==> config.mk <==
export PLATFORM = asap7
export DESIGN_NAME = countdown_timer
export DESIGN_NICKNAME = d
export VERILOG_FILES = /design/src/rtl/countdown_timer.sv
export SDC_FILE = /design/constraint.sdc
export NUM_CORES = 1
export LEC_CHECK = 0
export BUFFER_PORTS_ARGS = -buffer_cell BUFx4_ASAP7_75t_R
export CAP_MARGIN = 20
export CORE_ASPECT_RATIO = 0.6
export CORE_MARGIN = 1.5
export CORE_UTILIZATION = 60
export CORNER = WC
export CTS_CLUSTER_SIZE = 30
export DETAILED_ROUTE_END_ITERATION = 16
export PLACE_DENSITY = 0.82
export SYNTH_ARGS = -nofsm -noshare
export SYNTH_HDL_FRONTEND = slang
export SYNTH_SLANG_ARGS = --single-unit
==> constraint.sdc <==
# times in ps, capacitances in fF
create_clock -name clk -period 1530 [get_ports clk]
set_input_delay 0 -clock clk [delete_from_list [all_inputs] [get_ports clk]]
set_output_delay 0 -clock clk [all_outputs]
set_load 10 [all_outputs]
==> src/rtl/countdown_timer.sv <==
// Loadable down-counting timer: a prescaler turns clk into unit ticks and each
// tick decrements the count; reaching zero pulses done and latches expired (or reloads).
module countdown_timer #(
  parameter int unsigned TICKS       = 50_000_000,
  parameter int unsigned WIDTH       = 10,
  parameter bit          AUTO_RELOAD = 1'b0
) (
  input  logic             clk,
  input  logic             rst,
  input  logic             load,
  input  logic [WIDTH-1:0] load_val,
  input  logic             start,
  input  logic             pause,
  output logic [WIDTH-1:0] out,
  output logic             running,
  output logic             done,
  output logic             expired
);

  localparam int unsigned PW = $clog2(TICKS);
  localparam logic [PW-1:0] PRESC_MAX = PW'(TICKS - 1);

  typedef enum logic [1:0] {
    IDLE    = 2'd0,
    RUN     = 2'd1,
    PAUSED  = 2'd2,
    EXPIRED = 2'd3
  } state_t;

  state_t           state, state_n;
  logic [WIDTH-1:0] reload, reload_n, out_n;
  logic [PW-1:0]    presc, presc_n;
  logic             done_n, expired_n;

  // NOTE: every target gets a default before the branches so no path leaves
  // a value unassigned -- otherwise synthesis infers a latch.
  always_comb begin
    state_n   = state;
    out_n     = out;
    reload_n  = reload;
    presc_n   = presc;
    done_n    = 1'b0;
    expired_n = expired;

    if (load) begin
      out_n     = load_val;
      reload_n  = load_val;
      presc_n   = '0;
      state_n   = IDLE;
      expired_n = 1'b0;
    end else begin
      unique case (state)
        IDLE: begin
          if (start && out != '0) begin
            state_n = RUN;
            presc_n = '0;
          end
        end
        RUN: begin
          if (pause) begin
            state_n = PAUSED;
          end else if (presc == PRESC_MAX) begin
            presc_n = '0;
            if (out > WIDTH'(1)) begin
              out_n = out - WIDTH'(1);
            end else if (out == WIDTH'(1)) begin
              done_n = 1'b1;
              // A zero reload register would spin forever at zero, so it expires instead.
              if (AUTO_RELOAD && reload != '0) begin
                out_n = reload;
              end else begin
                out_n     = '0;
                state_n   = EXPIRED;
                expired_n = 1'b1;
              end
            end
          end else begin
            presc_n = presc + PW'(1);
          end
        end
        PAUSED: begin
          if (start && !pause) state_n = RUN;
        end
        EXPIRED: begin
          out_n     = '0;
          expired_n = 1'b1;
        end
        default: state_n = IDLE;
      endcase
    end
  end

  // NOTE: state registers use non-blocking assignments so every flop samples
  // pre-edge values regardless of statement order.
  always_ff @(posedge clk or negedge rst) begin
    if (!rst) begin
      state   <= IDLE;
      out     <= '0;
      reload  <= '0;
      presc   <= '0;
      running <= 1'b0;
      done    <= 1'b0;
      expired <= 1'b0;
    end else begin
      state   <= state_n;
      out     <= out_n;
      reload  <= reload_n;
      presc   <= presc_n;
      running <= (state_n == RUN);
      done    <= done_n;
      expired <= expired_n;
    end
  end

endmodule

==> results_dict.tcl, run 1 <==
set metrics [dict create \
    wl_um 831 \
    final_cells 412 \
    leakagePower_nw 449 \
    ff2ff_setup_slack_ps 931 \
    r2r-start "presc[0]" \
    holdPathEnd "expired" \
    synth_area_sq_um 39.7 \
    fin_skew_ps 9.76 \
    clk_latency_ps 81 \
    rr_endpoint "presc[25]" \
    rows 22 \
    dp_hpwl_um 599 \
    slew-limit-headroom_pct 11.8 \
    wire_per_inst_um 2.02 \
    pwr_density_cell_nw_per_um2 1340 \
    rr_worst_depth 5 \
    synth_warnings 1 \
    period_minus_slack_ps 599 \
    timing.fmax_mhz 1670 \
    n_antenna_cell 0 \
    layout_common_cells "DFFASRHQNx1 (41), TIEHIx1 (41), BUFx2 (30)" \
    die_h_um 9.30 \
    ant_nets 0 \
    min_from "pause" \
    drt-initial-drc-count 132 \
    core_sq_um 62.2 \
    clock_path_buffers 2 \
    hold_viol_final 0 \
    post-route-period-util_pct 39.1 \
    ys_types 34 \
    num_vias 3217 \
    outcome "completed" \
    dr.pass1.iters 4 \
    cts_max_level 2 \
    grt_pass1_vias 2729 \
    overflow 0 \
    peakVddDrop_mv 0.673 \
    path_class "flip-flop to flip-flop" \
    clkTransAtPathRegs_ps 57 \
    slowest_stage "AO21x1" \
    wl_m4_um 124 \
    synth-seq-cells 41 \
    nets 382 \
    syn_to_final_growth_pct 16.9 \
    whs_path_depth 4 \
    setup_viol 0 \
    post-cts-setup-buffers 0 \
    cp_common_cell "OR4x1" \
    startpoint "presc[0]" \
    gp_congestion 0.575 \
    io_pins 28 \
    synth-async-reset-ratio_pct 100 \
    seq_area_frac_synth_pct 39.1 \
    finalMaxSlewViolations 0 \
    start_util_pct 63.8 \
    port_buffers 27 \
    grt_start_max_net_pins 42 \
    viasPerCell 7.81 \
    fin_tns_setup_ps 0 \
    wl_m3_um 346 \
    rsz0062_at_grt "no" \
    grt_first_pass_wirelength_mm 1.33 \
    synth_flop_cell "DFFASRHQNx1" \
    drc 0 \
    die_x_um 13.5 \
    critPathCaptureType "flip-flop" \
    hp-class "primary input to flip-flop" \
    die_area_sq_um 126 \
    fillers 321 \
    cp.required_ps 1610 \
    worstMarginPinSlew_ps 282 \
    cts_tree "built" \
    cp_data_arrival_time_ps 678 \
    drive_gt1_share_pct 28.5 \
    syn_inst 289 \
    cp_max_fo 22 \
    syn-mean-instance-area_sq_um 0.137 \
    cts.sinks 41 \
    startpoint_type "flip-flop" \
    cts_buffers 5 \
    cts_root_buf "BUFx2" \
    grt_usage_pct 8.09 \
    m2_length_um 335 \
    crit_chain "OR4x1 > OR4x1 > AO21x1 > OR5x1 > OA211x2" \
    max_stage_delay_ps 130 \
    maxCapViolations 0 \
    dp_cells 379 \
]
==> final cells by class <==
type                            count  area [sq um]  area share (%)
Clock buffer                        8         0.846            1.82
Inverter                           27          1.18            2.54
Multi-Input combinational cell    199          21.1            45.5
Sequential cell                    41          15.5            33.5
Tap cell                           44          1.28            2.76
Tie cell                           41          1.79            3.86
Timing Repair Buffer               52          4.65            10.0
==> stage by stage <==
step                      utilization, %  hold slack, ps  instance area [sq um]  setup slack, ps  power, mW
after floorplan                        -           -28.2                   41.5              991     0.0406
after global placement              70.2            32.9                   43.7              950     0.0459
after detailed placement            70.2            33.5                   43.7              943     0.0460
after CTS                           74.6            2.38                   46.4              938     0.0622
after global routing                74.6           0.772                   46.4              919     0.0643
final                               74.6            4.37                   46.4              931     0.0621
==> report_power, final <==
group,internal (mW),leakage [nW],total (mW),switching [mW]
sequential,0.0183,80.7,0.0217,0.00329
clock,0.00740,14.1,0.0152,0.00782
combinational,0.00934,354,0.0252,0.0155
==> state kept, by name, summed over array words and instances, names as in the netlist <==
signal,cells
done,1
state,2
out,10
expired,1
running,1
presc,26
==> cells in the mapped netlist (8+ instances only) <==
master,count,share of area (%)
OR2x2,11,2.4
OAI21x1,17,5.0
DFFASRHQNx1,41,39
AND2x2,11,2.4
OR4x1,12,3.1
BUFx2,17,3.1
OA211x2,10,2.9
INVx1,27,3.0
OR3x1,24,5.3
OR5x1,8,2.4
NAND2x1,11,2.4
AND3x1,25,5.5
AO21x1,9,2.0
AO32x1,11,3.2
==> what timing repair did <==
action	CTS	global route
endpoints found under the hold margin	56	0
hold buffers	25	0
setup endpoints to repair	0	0
==> how the worst max path moves through the flow <==
stage                     slack, ps  depth (start not counted)         to
final                           931                          5  presc[25]
after floorplan                 991                          7   presc[2]
after detailed placement        943                          5  presc[24]
after global routing            919                          5  presc[24]
after global placement          950                          5  presc[24]
after CTS                       938                          5  presc[24]
==> worst max-delay path: cells and delay by family (launching register included) <==
family | cells | cell delay, ps
and+or+nand+nor | 3 | 277
DFF | 1 | 129
AOI/OAI and AO/OA | 2 | 186
==> cell families (layout without fill, tap and decap cells) <==
family / count (synthesis) / count (layout) / synth area share [%]
DFF: 41 / 41 / 39.1
and+or+nand+nor: 119 / 119 / 28.4
other: 1 / 41 / 0.110
xor gates and xnor gates: 3 / 3 / 1.21
AOI/OAI and AO/OA: 77 / 77 / 23.6
buffers and inverters: 48 / 87 / 7.57
==> routing by layer <==
layer	global-route usage (%)	part of all wire, %	vias up
M1	-	-	1179
M2	22.0	40	1742
M3	12.8	42	268
M4	3.23	15	28
M5	1.97	3.0	0
M6	0	0	0
M7	0	0	-
No activity file was read; power rests on OpenSTA's default activity.
==> run 2: changes to the inputs <==
Clock period 1530 ps to 587 ps, I/O delays scaled along.
==> run 2 against run 1 <==
- clock power rose to 2.6 times the previous value
- maximum frequency rose by 4.9%
- worst setup slack got worse by 910 ps
- flip-flop and latch count did not move
- sequential power rose by 140%
- via count rose by 6.0%
==> results_dict.tcl, run 2 (same netlist as run 1, synthesis figures left out) <==
set metrics [dict create \
    outcome "completed" \
    ff2ff_setup_slack_ps 16 \
    dpl_cell_area_sq_um 45.0 \
    stdcell_area_sq_um 47.7 \
    regMostFlops "presc" \
    nets 400 \
    viasPerCell 7.93 \
    layout_commonest_cell "BUFx2" \
    m2_length_um 312 \
    leakagePower_nw 473 \
    cts_root_buf "BUFx2" \
    dp_slack_ps 55.4 \
    grt_start_max_net_pins 42 \
    die_area_sq_um 126 \
    overflow 0 \
    grt_pass1_vias 3022 \
    peakVddDrop_mv 1.83 \
    crit_chain "OR4x1 > OR4x2 > OR3x2 > BUFx2 > AO21x1 > OAI22x1 > BUFx2" \
    holdPathEnd "out[9]" \
    dr.pass1.iters 4 \
    rr_endpoint "out[2]" \
    hp-class "primary input to flip-flop" \
    dp_hpwl_um 660 \
    cp.required_ps 642 \
    syn_to_final_growth_pct 20.3 \
    post-route-period-util_pct 97.2 \
    post-cts-setup-buffers 0 \
    max_stage_delay_ps 124 \
    slew-limit-headroom_pct 57.3 \
    rr_worst_depth 7 \
    startpoint_type "flip-flop" \
    wl_um 890 \
    die_h_um 9.30 \
    wl_m3_um 388 \
    core_sq_um 62.2 \
    hold_viol_final 0 \
    cp_max_fo 9 \
    setup_slack_ps 16.4 \
    critPathCaptureType "flip-flop" \
    rows 22 \
    rsz0062_at_grt "no" \
    io_pins 28 \
    cp_data_arrival_time_ps 626 \
    num_vias 3410 \
    drive_gt1_share_pct 31.9 \
    finalMaxSlewViolations 0 \
    whs_path_depth 3 \
    cts_buffers 5 \
    clock_path_buffers 2 \
    worstMarginPinSlew_ps 137 \
    pwr_density_cell_nw_per_um2 3480 \
    setup_viol 0 \
    port_buffers 27 \
    cts.sinks 41 \
    clk_latency_ps 81 \
    n_antenna_cell 0 \
    grt_first_pass_wirelength_mm 1.46 \
    min_from "load" \
    gp_congestion 0.572 \
    drc 0 \
    die_x_um 13.5 \
    start_util_pct 63.8 \
    final_core_util_pct 76.7 \
    cts_tree "built" \
    fin_tns_setup_ps 0 \
    report.power.total_mw 0.166 \
    period_minus_slack_ps 571 \
    ant_nets 0 \
    slowest_stage "DFFASRHQNx1" \
    maxCapViolations 0 \
    cp_common_cell "BUFx2" \
    clkTransAtPathRegs_ps 57 \
    largest_reg_flops 26 \
    wl_m4_um 163 \
    drt-initial-drc-count 124 \
    timing.fmax_mhz 1750 \
    wire_per_inst_um 2.07 \
    grt_usage_pct 8.75 \
    layout_common_cells "BUFx2 (46), DFFASRHQNx1 (41), TIEHIx1 (41)" \
    cts_max_level 2 \
    biggestRegsByFlops "presc (26), out (10), state (2)" \
    r2r-start "presc[1]" \
    path_class "flip-flop to flip-flop" \
    fin_skew_ps 8.40 \
]
==> run 2: cell type report <==
class,count,area (sq um)
Tie cell,41,1.79
Tap cell,44,1.28
Sequential cell,41,15.5
Clock buffer,8,0.846
Fill cell,310,14.5
Inverter,27,1.18
Multi-Input combinational cell,199,21.1
Timing Repair Buffer,70,5.99
==> run 2: worst max-delay path: cells and delay by family (launching register included) <==
family          cells  cell delay [ps]
flops               1              124
compound gates      2               88
simple gates        3              250
buf+inv             2               79
==> run 2: worst max-delay path by stage <==
stage               cells past startpoint      from  slack (ps)        end
global placement                        5  presc[1]          64  presc[14]
global route                            7  presc[1]          10     out[2]
detailed placement                      5  presc[1]          55  presc[14]
CTS                                     7  presc[1]          27     out[2]
floorplan                               7  presc[0]          48   presc[2]
finish                                  7  presc[1]          16     out[2]
==> run 2: what timing repair did <==
item | CTS | global route
hold endpoints to repair | 56 | 0
setup endpoints to repair | 0 | 0
hold buffers | 25 | 0
==> run 2: per-layer routing <==
layer	track usage, %	share of wire [%]	up-vias
M7	0	0	-
M6	0	0.34	0
M5	2.03	2.6	2
M4	2.85	18	33
M3	14.6	44	362
M2	23.6	35	1798
M1	-	-	1215
==> run 2: power breakdown <==
| part | switching [mW] | internal [mW] |
|---|---|---|
| Combinational | 0.0468 | 0.0275 |
| Clock | 0.0205 | 0.0193 |
| Sequential | 0.00403 | 0.0478 |
| Total | 0.0714 | 0.0945 |
==> run 2: per-stage QoR <==
stage               hold WS, ps  cells
floorplan                 -28.2    329
finish                     6.31    430
CTS                        4.36    430
global placement           32.3    397
global route               4.34    430
detailed placement         32.6    397
==> run 3: changes to the inputs <==
Settings changed: CORE_UTILIZATION 60 to 30, MAX_ROUTING_LAYER from default to M5, PLACE_DENSITY 0.82 to default, SLEW_MARGIN from default to 10.
==> run 3 against run 2 <==
- cell area increased by 0.24%
- wire length increased by 3.1%
- worst setup slack better by 14 ps
- critical endpoint unchanged
- final cell count up 3.3%
- flip-flop and latch count unchanged
- critical path type unchanged
- critical path depth stayed put
==> results_dict.tcl, run 3 (same netlist as run 1, synthesis figures left out) <==
set metrics [dict create \
    grt_pass1_vias 2822 \
    gp_congestion 0.627 \
    worstMarginPinSlew_ps 138 \
    num_vias 3288 \
    grt_start_max_net_pins 42 \
    startpoint_type "flip-flop" \
    fin_tns_setup_ps 0 \
    timing.fmax_mhz 1800 \
    die_h_um 11.9 \
    path_class "flip-flop to flip-flop" \
    n_antenna_cell 0 \
    layout_common_cells "DFFASRHQNx1 (41), TIEHIx1 (41), BUFx2 (37)" \
    wl_um 918 \
    maxCapViolations 0 \
    setup_viol 0 \
    finalMaxSlewViolations 0 \
    hp-class "primary input to flip-flop" \
    grt_usage_pct 6.98 \
    largest_reg_flops 26 \
    syn_to_final_growth_pct 20.6 \
    post-cts-setup-buffers 0 \
    die_area_sq_um 213 \
    die_x_um 17.9 \
    post-route-period-util_pct 94.8 \
    period_minus_slack_ps 556 \
    wire_per_inst_um 2.07 \
    overflow 0 \
    hold_viol_final 0 \
    clkTransAtPathRegs_ps 35 \
    viasPerCell 7.41 \
    nets 395 \
    ff2ff_setup_slack_ps 31 \
    io_pins 28 \
    final_core_util_pct 37.4 \
    clk_latency_ps 81 \
    rows 32 \
    rsz0062_at_grt "no" \
    holdWs_ps 5.06 \
    report.power.total_mw 0.163 \
    cts.sinks 41 \
    outcome "completed" \
    cts_tree "built" \
    clock_path_buffers 2 \
    dp_hpwl_um 674 \
    drt-initial-drc-count 136 \
    rr_worst_depth 7 \
    biggestRegsByFlops "presc (26), out (10), state (2)" \
    grt_first_pass_wirelength_mm 1.47 \
    fillers 626 \
    leakagePower_nw 465 \
    pwr_density_cell_nw_per_um2 3410 \
    peakVddDrop_mv 1.08 \
    whs_path_depth 5 \
    cts_buffers 5 \
    critPathCaptureType "flip-flop" \
    ant_nets 0 \
    dr.pass1.iters 4 \
    drc 0 \
    core_sq_um 128 \
    cp_data_arrival_time_ps 610 \
    slew-limit-headroom_pct 56.9 \
    cp_max_fo 9 \
    cts_root_buf "BUFx4" \
    port_buffers 27 \
    start_util_pct 31.1 \
    cts_max_level 2 \
    fin_skew_ps 4.75 \
    drive_gt1_share_pct 30.8 \
    regMostFlops "presc" \
    cp.required_ps 640 \
]
==> run 3: changes by cell type in the layout (fill, tap and decap cells not counted) <==
cell,change
BUFx8,+1
BUFx3,-1
BUFx2,-9
BUFx4,+5
BUFx10,-2
==> run 3: area by class of cell <==
| type | instances | area [sq um] | area share [%] |
|---|---|---|---|
| Multi-Input combinational cell | 199 | 21.1 | 44.1 |
| Tap cell | 64 | 1.87 | 3.90 |
| Clock buffer | 7 | 0.758 | 1.58 |
| Timing Repair Buffer | 65 | 5.61 | 11.7 |
| Tie cell | 41 | 1.79 | 3.75 |
| Inverter | 27 | 1.18 | 2.47 |
| Sequential cell | 41 | 15.5 | 32.5 |
==> run 3: path summary, 6_finish.rpt <==
kind | endpoint | startpoint
hold / removal | out[6] | load_val[6]
max in group asynchronous | out[8] | rst
min in group asynchronous | out[4] | rst
hold reg to reg | presc[5] | presc[5]
setup reg to reg | out[2] | presc[1]
setup / recovery | out[2] | presc[1]
==> run 3: repair_timing <==
item                                    4_1_cts  5_1_grt
endpoints found under the setup margin        0        0
hold buffers                                 24        0
hold endpoints to repair                     56        0
==> run 3: critical path, stage by stage (launching register included) <==
cell and delay, ps:
DFFASRHQNx1 115, OR4x1 92, OR4x2 96, OR3x2 61
BUFx2 47, AO21x1 61, OAI22x1 24, BUFx2 31
==> run 3: power breakdown <==
part	switching, mW	leakage [nW]	internal [mW]	total, mW
clock	0.0203	12.5	0.0178	0.0381
combinational	0.0448	372	0.0264	0.0715
sequential	0.00550	80.7	0.0479	0.0535
==> run 3: per-layer routing <==
| metal | up-vias | GRT usage (%) | routed length, um |
|---|---|---|---|
| M2 | 1818 | 14.6 | 417 |
| M6 | 0 | - | 0 |
| M4 | 31 | 2.08 | 112 |
| M1 | 1204 | - | - |
| M5 | 0 | 1.36 | 26 |
| M7 | - | - | 0 |
| M3 | 235 | 8.33 | 362 |
==> run 3: metrics by stage <==
| step | cell area [sq um] | cells | setup WS (ps) |
|---|---|---|---|
| global placement | 45.3 | 413 | 58.1 |
| CTS | 47.9 | 444 | 34.7 |
| global route | 47.9 | 444 | 20.0 |
| floorplan | 41.5 | 329 | 48.4 |
| detailed placement | 45.3 | 413 | 54.3 |
| finish | 47.9 | 444 | 30.5 |
